$ cat config.mk
export PLATFORM = asap7
export DESIGN_NAME = cam_stream_gen
export DESIGN_NICKNAME = d
export VERILOG_FILES = /design/src/rtl/cam_stream_gen.sv
export SDC_FILE = /design/constraint.sdc
export NUM_CORES = 1
export LEC_CHECK = 0
export ABC_CLOCK_PERIOD_IN_PS = 775
export BUFFER_PORTS_ARGS = -buffer_cell BUFx2_ASAP7_75t_R
export CAP_MARGIN = 20
export CORE_MARGIN = 1.5
export CORE_UTILIZATION = 55
export CORNER = TC
export CTS_CLUSTER_SIZE = 12
export DETAILED_ROUTE_END_ITERATION = 12
export PLACE_DENSITY_LB_ADDON = 0.1
export SYNTH_ARGS = -nofsm -noshare
export SYNTH_HDL_FRONTEND = slang
export SYNTH_SLANG_ARGS = --single-unit
export TNS_END_PERCENT = 1
$ cat constraint.sdc
# times in ps, capacitances in fF
create_clock -name cam_pclk -period 775 [get_ports cam_pclk]
set_input_delay 116.25 -clock cam_pclk [delete_from_list [all_inputs] [get_ports cam_pclk]]
set_output_delay 116.25 -clock cam_pclk [all_outputs]
set_load 1 [all_outputs]
$ cat src/rtl/cam_stream_gen.sv
// cam_stream_gen: synthetic TVP5150-style luma stream source with selectable test patterns
// Ports: cam_pclk/cam_resetn (sync, active-low), enable (checked at field boundaries),
//   pattern_sel (0 H ramp, 1 V ramp, 2 checker, 3 field counter; latched at field start),
//   line_valid, y_valid, y, field_toggle, busy -- all registered.
// Optional: define CAM_GEN_ODD_EXTRA_LINE_EN to add one blank line to fields where field_toggle becomes 1.
module cam_stream_gen #(
  parameter int ACTIVE_PIX    = 720,
  parameter int ACTIVE_LINES  = 288,
  parameter int H_BLANK       = 276,
  parameter int V_BLANK_LINES = 25
) (
  input  logic       cam_pclk,
  input  logic       cam_resetn,
  input  logic       enable,
  input  logic [1:0] pattern_sel,
  output logic       line_valid,
  output logic       y_valid,
  output logic [7:0] y,
  output logic       field_toggle,
  output logic       busy
);
  localparam int LINE = 2*ACTIVE_PIX + H_BLANK;
  localparam int VB_MAX = (V_BLANK_LINES + 1) * LINE;
  localparam int BW = $clog2(VB_MAX + 1) > 16 ? $clog2(VB_MAX + 1) : 16;
  typedef enum logic [1:0] {IDLE, VBLANK, ACTIVE, HBLANK} state_t;
  state_t state, state_d;
  logic [10:0] phase;
  logic [9:0] line_idx;
  logic [BW-1:0] cnt, vb_len;
  logic [1:0] pat;
  logic [7:0] field_cnt, pix, y_d;
  logic tog, started, field_start, line_last, hb_done, vb_done, act_done, lv_d, yv_d;
`ifdef CAM_GEN_ODD_EXTRA_LINE_EN
  assign vb_len = tog ? BW'((V_BLANK_LINES + 1) * LINE) : BW'(V_BLANK_LINES * LINE);
`else
  assign vb_len = BW'(V_BLANK_LINES * LINE);
`endif
  assign line_last = line_idx == 10'(ACTIVE_LINES - 1);
  assign hb_done = cnt == BW'(H_BLANK - 1);
  assign vb_done = cnt == vb_len - 1'b1;
  assign act_done = phase == 11'(2*ACTIVE_PIX - 1);
  assign field_start = enable && (state == IDLE || (state == HBLANK && hb_done && line_last));
  always_ff @(posedge cam_pclk) begin
    if (!cam_resetn) begin
      state <= IDLE;
      cnt <= '0;
      phase <= '0;
      line_idx <= '0;
      pat <= '0;
      field_cnt <= '0;
      tog <= 1'b0;
      started <= 1'b0;
      line_valid <= 1'b0;
      y_valid <= 1'b0;
      y <= '0;
      field_toggle <= 1'b0;
      busy <= 1'b0;
    end else begin
      state <= state_d;
      cnt <= (state_d == state && (state == VBLANK || state == HBLANK)) ? cnt + 1'b1 : '0;
      phase <= (state == ACTIVE && !act_done) ? phase + 1'b1 : '0;
      if (field_start) begin
        tog <= ~tog;
        pat <= pattern_sel;
        line_idx <= '0;
        started <= 1'b1;
        if (started) field_cnt <= field_cnt + 1'b1;
      end else if (state == HBLANK && hb_done) begin
        line_idx <= line_idx + 1'b1;
      end
      line_valid <= lv_d;
      y_valid <= yv_d;
      y <= y_d;
      field_toggle <= tog;
      busy <= state != IDLE;
    end
  end
  always_comb begin
    state_d = state;
    case (state)
      IDLE:    state_d = enable ? VBLANK : IDLE;
      VBLANK:  state_d = vb_done ? ACTIVE : VBLANK;
      ACTIVE:  state_d = act_done ? HBLANK : ACTIVE;
      HBLANK:  state_d = !hb_done ? HBLANK : !line_last ? ACTIVE : enable ? VBLANK : IDLE;
      default: state_d = IDLE;
    endcase
  end
  // Odd phases carry luma; the preceding even phase is the chroma slot.
  always_comb begin
    pix = phase[8:1];
    lv_d = state == ACTIVE;
    yv_d = lv_d && phase[0];
    y_d = !yv_d ? y :
          pat == 2'd0 ? pix :
          pat == 2'd1 ? line_idx[7:0] :
          pat == 2'd2 ? ((pix[3] ^ line_idx[3]) ? 8'd235 : 8'd16) :
          field_cnt;
  end
endmodule

# Yosys cells after proc, flatten, opt, wreduce, memory -nomap -nowiden

Cells that the tools add are included.

Register bits: 63
Output and inout port bits: 12
Logic and storage cells: 56

Add/subtract/negate cells: 4
Equal/unequal tests: 10
Muxes and demuxes: 10
Bitwise logic cells: 3
Reductions and logical operators: 16

Operator list:

| kind                                                  | number |
|---|---|
| two-way mux 8 bit                                     | 4 |
| adder 16 x 1 -> 16 bit (second input constant)        | 1 |
| equality test 16 bit (second input constant)          | 1 |
| equality test 16 x 9 -> 1 bit (second input constant) | 1 |
| adder 11 x 1 -> 11 bit (second input constant)        | 1 |
| equality test 11 bit (second input constant)          | 1 |
| adder 10 x 1 -> 10 bit (second input constant)        | 1 |
| equality test 10 x 9 -> 1 bit (second input constant) | 1 |
| adder 8 x 1 -> 8 bit (second input constant)          | 1 |
| one-hot mux 2 bit (4 select lines)                    | 1 |
| equality test 2 bit (second input constant)           | 3 |
| logical AND 1 bit                                     | 6 |
| two-way mux 2 bit                                     | 3 |
| AND reduction 2 bit                                   | 3 |
| equality test 2 x 1 -> 1 bit (second input constant)  | 2 |
| zero test 2 bit                                       | 2 |
| equality test 2 bit                                   | 1 |
| logical OR 1 bit                                      | 2 |
| two-way mux 1 bit                                     | 2 |
| inverter 1 bit                                        | 2 |
| nonzero test 2 bit                                    | 1 |
| OR reduction 2 bit                                    | 1 |
| zero test 1 bit                                       | 1 |
| XOR 1 bit                                             | 1 |

# Logic depth before layout (Yosys ltp)

Gate-level depths: netlist of run 1.

Word-level depth: 7
Mapped depth: 8
Mapped depth without buffers: 6

# Worst setup path after synthesis of run 1

Ideal clock, no wire load.

Path kind: register to register
Start: register phase[0]
End: register cnt[8]
Arrival time: 314.5 ps
Data required time: 755.2 ps
Path slack: 440.8 ps
Cell stages (with the launch flop): 8
Period minus slack after synthesis: 334.2 ps
Cell sequence: DFFHQNx1 OR5x2 OR5x2 NOR3x1 NOR2x1 AOI21x1 BUFx6f AND3x4

Longest elaborated chain between the ends: 6

RTL lines:

| what                               | line | text |
|---|---|---|
| from (decl)                        | 27   | `logic [10:0] phase;` |
| from (signal assigned)             | 61   | `phase <= (state == ACTIVE && !act_done) ? phase + 1'b1 : '0;` |
| equality test 11 bit               | 41   | `assign act_done = phase == 11'(2*ACTIVE_PIX - 1);` |
| two-way mux 1 bit                  | 83   | `ACTIVE: state_d = act_done ? HBLANK : ACTIVE;` |
| one-hot mux 2 bit (4 select lines) | 80   | `case (state)` |
| equality test 2 bit                | 60   | `cnt <= (state_d == state && (state == VBLANK \|\| state == HBLANK)) ? cnt + 1'b1 : '0;` |
| logical AND 1 bit                  | 60   |  |
| AND reduction 2 bit (no line)      | --   |  |
| to (signal assigned)               | 60   |  |
| to (decl)                          | 29   | `logic [BW-1:0] cnt, vb_len;` |

Every way passes these cells.
A chain may end at the register's enable or synchronous reset.

# Final worst setup path of run 1

Ends and elaborated chain as after synthesis.

==> results of run 1 <==
## registers in the layout (all words and copies together), names as in the netlist
name	flops
phase	11
field_toggle	1
field_cnt	8
line_valid	1
cnt	16
line_idx	10
y_valid	1
busy	1
started	1
pat	2
y	8
state	2
tog	1
## worst max path at each step
stage	startpoint	slack (ps)	end
floorplan	phase[0]$_SDFF_PN0_	441	cnt[8]$_SDFF_PN0_
global placement	enable	398	line_idx[4]$_SDFFE_PP0P_
detailed placement	phase[0]$_SDFF_PN0_	399	cnt[11]$_SDFF_PN0_
CTS	phase[0]$_SDFF_PN0_	396	cnt[7]$_SDFF_PN0_
global route	phase[0]$_SDFF_PN0_	383	cnt[8]$_SDFF_PN0_
finish	phase[0]$_SDFF_PN0_	398	cnt[8]$_SDFF_PN0_
## cell usage after synthesis (all sizes together)
cell type	number
DFFHQN	63
AO21	9
AND5	1
OR2	16
OA21	6
INV	31
AOI21	8
AND3	34
NOR2	3
OR5	10
BUF	13
AND2	15
XNOR2	5
AO221	1
OAI21	19
AND4	2
OR4	3
NOR3	2
OR3	35
XOR2	5
OA211	17
AOI211	1
NAND2	36
## routing by layer
layer | GRT usage [%] | wire [µm] | up-vias
M2 | 15.46 | 323 | 1552
M6 | 0 | 0 | 0
M3 | 11.26 | 329 | 100
M7 | 0 | 0 | -
M1 | - | - | 1187
M5 | 2.112 | 16 | 0
M4 | 1.541 | 40 | 19
## final cells by class
class                   instances  share of cell area (%)
multi-input cells             228                   48.34
inverters                      31                   2.775
clock inverters                 1                  0.1492
clock buffers                  15                   4.625
repair buffers                 17                   2.686
well taps                      64                   3.820
flip-flops and latches         63                   37.60
## kinds of logic after synthesis
kind of cell | count (synthesis)
simple gates | 157
buf+inv | 44
xor+xnor | 10
flops | 63
compound gates | 61
## worst max-delay path, cell delays in order (launching register included)
cell and delay (ps):
DFFHQNx1 78, OR5x2 70, OR5x2 64, NOR3x1 23, NOR2x1 16, AOI21x1 65
AND3x4 46
## power breakdown
group	internal, mW	leakage (nW)	switching (mW)
clock network	0.0560	3.18	0.0365
logic	0.00478	28.4	0.00525
registers	0.0968	13.8	0.00208
total	0.158	45.4	0.0438
==> impl_results.md, run 1 <==
- Placement Cell Area: 46.52 µm²
- Final hold violation count: 0
- XOR/XNOR Fraction of Synth Area: 3.642%
- Commonest cells after routing, fill and taps aside: DFFHQNx1, NAND2x1, OR3x1, INVx1, AND3x1
- Post-synthesis compound-gate area fraction: roughly 15%
- Nets@finish: 355
- Arrival time at the worst endpoint: 427 ps
- Syn-to-layout area delta: 9.941%
- Max_slew headroom: 56.67%
- Root buffer cell: BUFx2
- Worst Reg-to-Reg Cells: 6
- Vias in the first global route: 2711
- Setup violations, final: 0
- Reg area: 18.37 µm²
- Setup Fix Bufs, Post-CTS: 0
- FF-to-FF setup slack: 398 ps
- Register bit total from synthesis: between 60 and 70
- Register area share after synthesis: just over 40%
- CTS Sinks: 63
- Syn nets: 340
- Post-Syn Instances: 335
- Clk Latency, worst-skew pair: between 60 and 70 ps
- Power, Total: 201.5 µW
- Mapped cell area: 44.44 µm²
- Pin count of the biggest net entering global routing: 27
- Worst path required time: 825 ps
- Placed insts: about 400
- Hold path startpoint: field_cnt[6]$_SDFFE_PN0P_
- Multi-input gate area: 23.62 µm²
- Worst r2r dst: cnt[8]$_SDFF_PN0_
- Post-synth top area share: 41.34%
- Fillers: 427
- Starting Density: a little under three fifths
- Layout Cell Area excl Fill: between 40 and 50 µm²
- Sum Neg Setup Slack: 0 ps
- # hold bufs at CTS: 0
- Via count: 2858
- Status: completed
- Hold Path End: field_cnt[6]$_SDFFE_PN0P_
- Die area: 143.7 µm²
- H-Tree Level Count: 3
- Worst reg2reg path startpoint: phase[0]$_SDFF_PN0_
- Num CTS Buffers: 9
- Warnings, synthesis: 1
- Fraction of layout cells with a size suffix above 1: 30.14%
- Crit Path Class: register to register
- Critical path capture point type: register
- Final period util: roughly 49%
- Final Util: between 60% and 70%
- First-pass GRT wire length: 1215 µm
- Total GRT Usage: 6.216%
- Port bufs: 16
- Via density: 6.821
- Post-synthesis adder-cell area fraction: 0%
- Pwr dens: 4124 mW/mm²
- Fin. max-slew vios: 0
- Die Span Y: ~12 µm
- FP Rows: 32
- Worst-margin pin slew: 138.7 ps
- Die extent in x: 11.99 µm
- Count of different cell masters after synthesis: 29
- P_leak: 45.39 nW
- RSZ-0062 raised after global routing: false
- Worst hold slack: roughly 58 ps
- Routed length per instance: between 1.5 and 2 µm
- Post_cts resized: 0
- Worst slack at placement: between 300 and 400 ps
- First-pass iteration count of the detailed router: 3
- Simple-gate share of the synthesized area: 34.09%
- Yosys top cell by area: DFFHQNx1
- Final wirelength: 709 µm
- Grt total ovfl: 0
- First DRT Iteration DRCs: 82
- Clk slew on worst S/H paths: approximately 32 ps
- Largest family of logic cells by synthesized area: simple AND/OR/NAND/NOR gates
- Ports: 17
- Fin cells: 419
- Peak VDD IR: roughly 1.5 mV
- Final min period: 377.4 ps
- Layout Skew: 6.324 ps
- HP Class: register to register
- Largest cells by area after synthesis: DFFHQNx1, NAND2x1, OR3x1
- CTS tree: built
- Core box area: 77.45 µm²
- # DRC: 0
- Worst Setup Slack, final: 397.6 ps
- Max-capacitance violation count: 0
- Antenna diodes: 0
- Most common cell after layout, fill and taps aside: DFFHQNx1
- Post-route ant nets: 0
- CP max FO: 16
- Type of origin of the critical path: register
- Gpl congestion: 0.4888
- Syn avg cell area: 0.1327 µm²
- Hold depth: 1
- Bufs on Longest Clock Path: 2
- Fmax: 2650 MHz
- Hpwl dp: ~530 µm
Power figures use the tool's default switching activity.
==> inputs of run 2 (changes only) <==
ABC_CLOCK_PERIOD_IN_PS = 380   (was 775)
clock period = 380 ps   (was 775 ps; I/O delays follow)
==> impl_results.md, run 2 (synthesized netlist as in run 1, its figures left out) <==
- Die Span Y: 11.99 µm
- Die extent in x: 11.99 µm
- CTS tree: built
- Comb pwr share: approximately 7.0%
- Vias in the first global route: 2700
- Max reg flops: 16
- Largest registers: cnt (16), phase (11), line_idx (10)
- CP max FO: 16
- Final hold violation count: 0
- CTS Sinks: 63
- P_int: 244.9 µW
- # hold bufs at CTS: 0
- Arrival time at the worst endpoint: just under 400 ps
- Fraction of layout cells with a size suffix above 1: 30.73%
- Clk Latency, worst-skew pair: approximately 61 ps
- Fillers: 425
- Sw Pwr: 79.94 µW
- Commonest cells after routing, fill and taps aside: DFFHQNx1, NAND2x1, OR3x1, INVx1
- Root buffer cell: BUFx2
- Worst path required time: 429 ps
- Part of the power in registers: 61.7%
- Peak VDD IR: roughly 2.1 mV
- Buf+Inv Stages, Crit Path: 1
- Sum Neg Setup Slack: 0 ps
- Die area: 143.7 µm²
- Final wirelength: a little over 700 µm
- Post-route ant nets: 0
- Worst Setup SP: phase[1]$_SDFF_PN0_
- Num CTS Buffers: 9
- P_leak: ~44 nW
- FP Rows: 32
- Crit-path slowest cell: DFFHQNx1
- Layout Skew: 4.822 ps
- Via count: between 2000 and 3000
- Post_cts resized: 0
- Highest metal used: M5
- M3 wire len: 360 µm
- CP most frequent cell: OR5x2
- Reg with most FFs: cnt
- First DRT Iteration DRCs: 76
- First-pass GRT wire length: 1207 µm
- Reg area: 18.37 µm²
- Fin. max-slew vios: 0
- Pin count of the biggest net entering global routing: 27
- # DRC: 0
- Via density: 6.773
- Hpwl dp: 538.1 µm
- Worst-margin pin slew: 116.4 ps
- Status: completed
- Crit path cell chain: OR5x2 > OR5x2 > NOR3x1 > NOR2x1 > AOI21x1 > BUFx3 > AND3x1
- Clock power share: between 30 and 40%
- Starting Density: around 57%
- Worst reg2reg path startpoint: phase[1]$_SDFF_PN0_
- Ports: 17
- Setup Fix Bufs, Post-CTS: 0
- Worst hold slack: 24.18 ps
- Antenna diodes: 0
- H-Tree Level Count: 3
- Max_slew headroom: between 60% and 70%
- Max-capacitance violation count: 0
- Total GRT Usage: 6.296%
- Core box area: 77.45 µm²
- M2 WL: between 200 and 300 µm
- Syn-to-layout area delta: 8.202%
- Multi-input gate area: 23.62 µm²
- Crit-path max cell delay: around 70 ps
- Hold path startpoint: pattern_sel[1]
- Final min period: 340.6 ps
- Bufs on Longest Clock Path: 2
- Port bufs: 16
- Pwr dens: 6757 mW/mm²
- HP Class: input pin to register
- Sw Share: 24.60%
- Setup violations, final: 0
- Routed length per instance: 1.690 µm
- RSZ-0062 raised after global routing: false
- Nets@finish: roughly 360
- First-pass iteration count of the detailed router: 3
- Crit Path Class: register to register
- Crit-path leading delay family: simple AND/OR/NAND/NOR gates
- Critical path capture point type: register
- Type of origin of the critical path: register
- WL M4: 42 µm
- Clk slew on worst S/H paths: around 29 ps
- Fmax: approximately 2900 MHz
- Most common cell after layout, fill and taps aside: DFFHQNx1
- Grt total ovfl: 0
- Final period util: roughly 90%
- Gpl congestion: 0.5153
run 2: cell types whose count changed in the layout (fill, tap and decap cells not counted):
cell	before	now
BUFx10	3	0
BUFx24	2	0
BUFx3	0	6
BUFx4f	1	2
BUFx2	25	26
run 2: metal layers:
layer,track usage [%],vias up
M7,0,-
M6,0,0
M4,2.432,16
M1,-,1196
M2,13.81,1543
M5,1.778,0
M3,12.56,103
run 2: path summary, 6_finish.rpt:
kind                               end  slack, ps  cells after the start
max reg2reg          cnt[4]$_SDFF_PN0_         39                      7
min                pat[1]$_SDFFE_PN0P_         24                      2
min reg2reg  field_cnt[6]$_SDFFE_PN0P_         60                      1
max                  cnt[4]$_SDFF_PN0_         39                      7
run 2: area by class of cell:
cell class,instances,share of cell area (%)
repair buffers,23,3.821
inverters,31,2.820
flip-flops and latches,63,38.21
clock inverters,1,0.1516
well taps,64,3.881
clock buffers,12,2.001
multi-input cells,228,49.12
run 2: power by group through the flow:
| stage | Clock (mW) | Combinational (mW) | Sequential (mW) |
|---|---|---|---|
| after detailed placement | 0 | 0.0227 | 0.209 |
| after CTS | 0.104 | 0.0227 | 0.200 |
| after floorplan | 0 | 0.0206 | 0.208 |
| final | 0.102 | 0.0226 | 0.200 |
| after global routing | 0.110 | 0.0237 | 0.201 |
| after global placement | 0 | 0.0227 | 0.209 |
run 2: metrics by stage:
stage / total power, mW / std cells / setup WS [ps] / utilization [%] / area, µm²
after floorplan: 0.2288 / 335 / 45.76 / - / 44.44
after global placement: 0.2318 / 409 / 44.90 / 60.75 / 47.05
after detailed placement: 0.2318 / 409 / 42.28 / 60.75 / 47.05
after CTS: 0.3269 / 422 / 41.81 / 62.09 / 48.08
after global routing: 0.3340 / 422 / 30.53 / 62.09 / 48.08
final: 0.3249 / 422 / 39.44 / 62.09 / 48.08
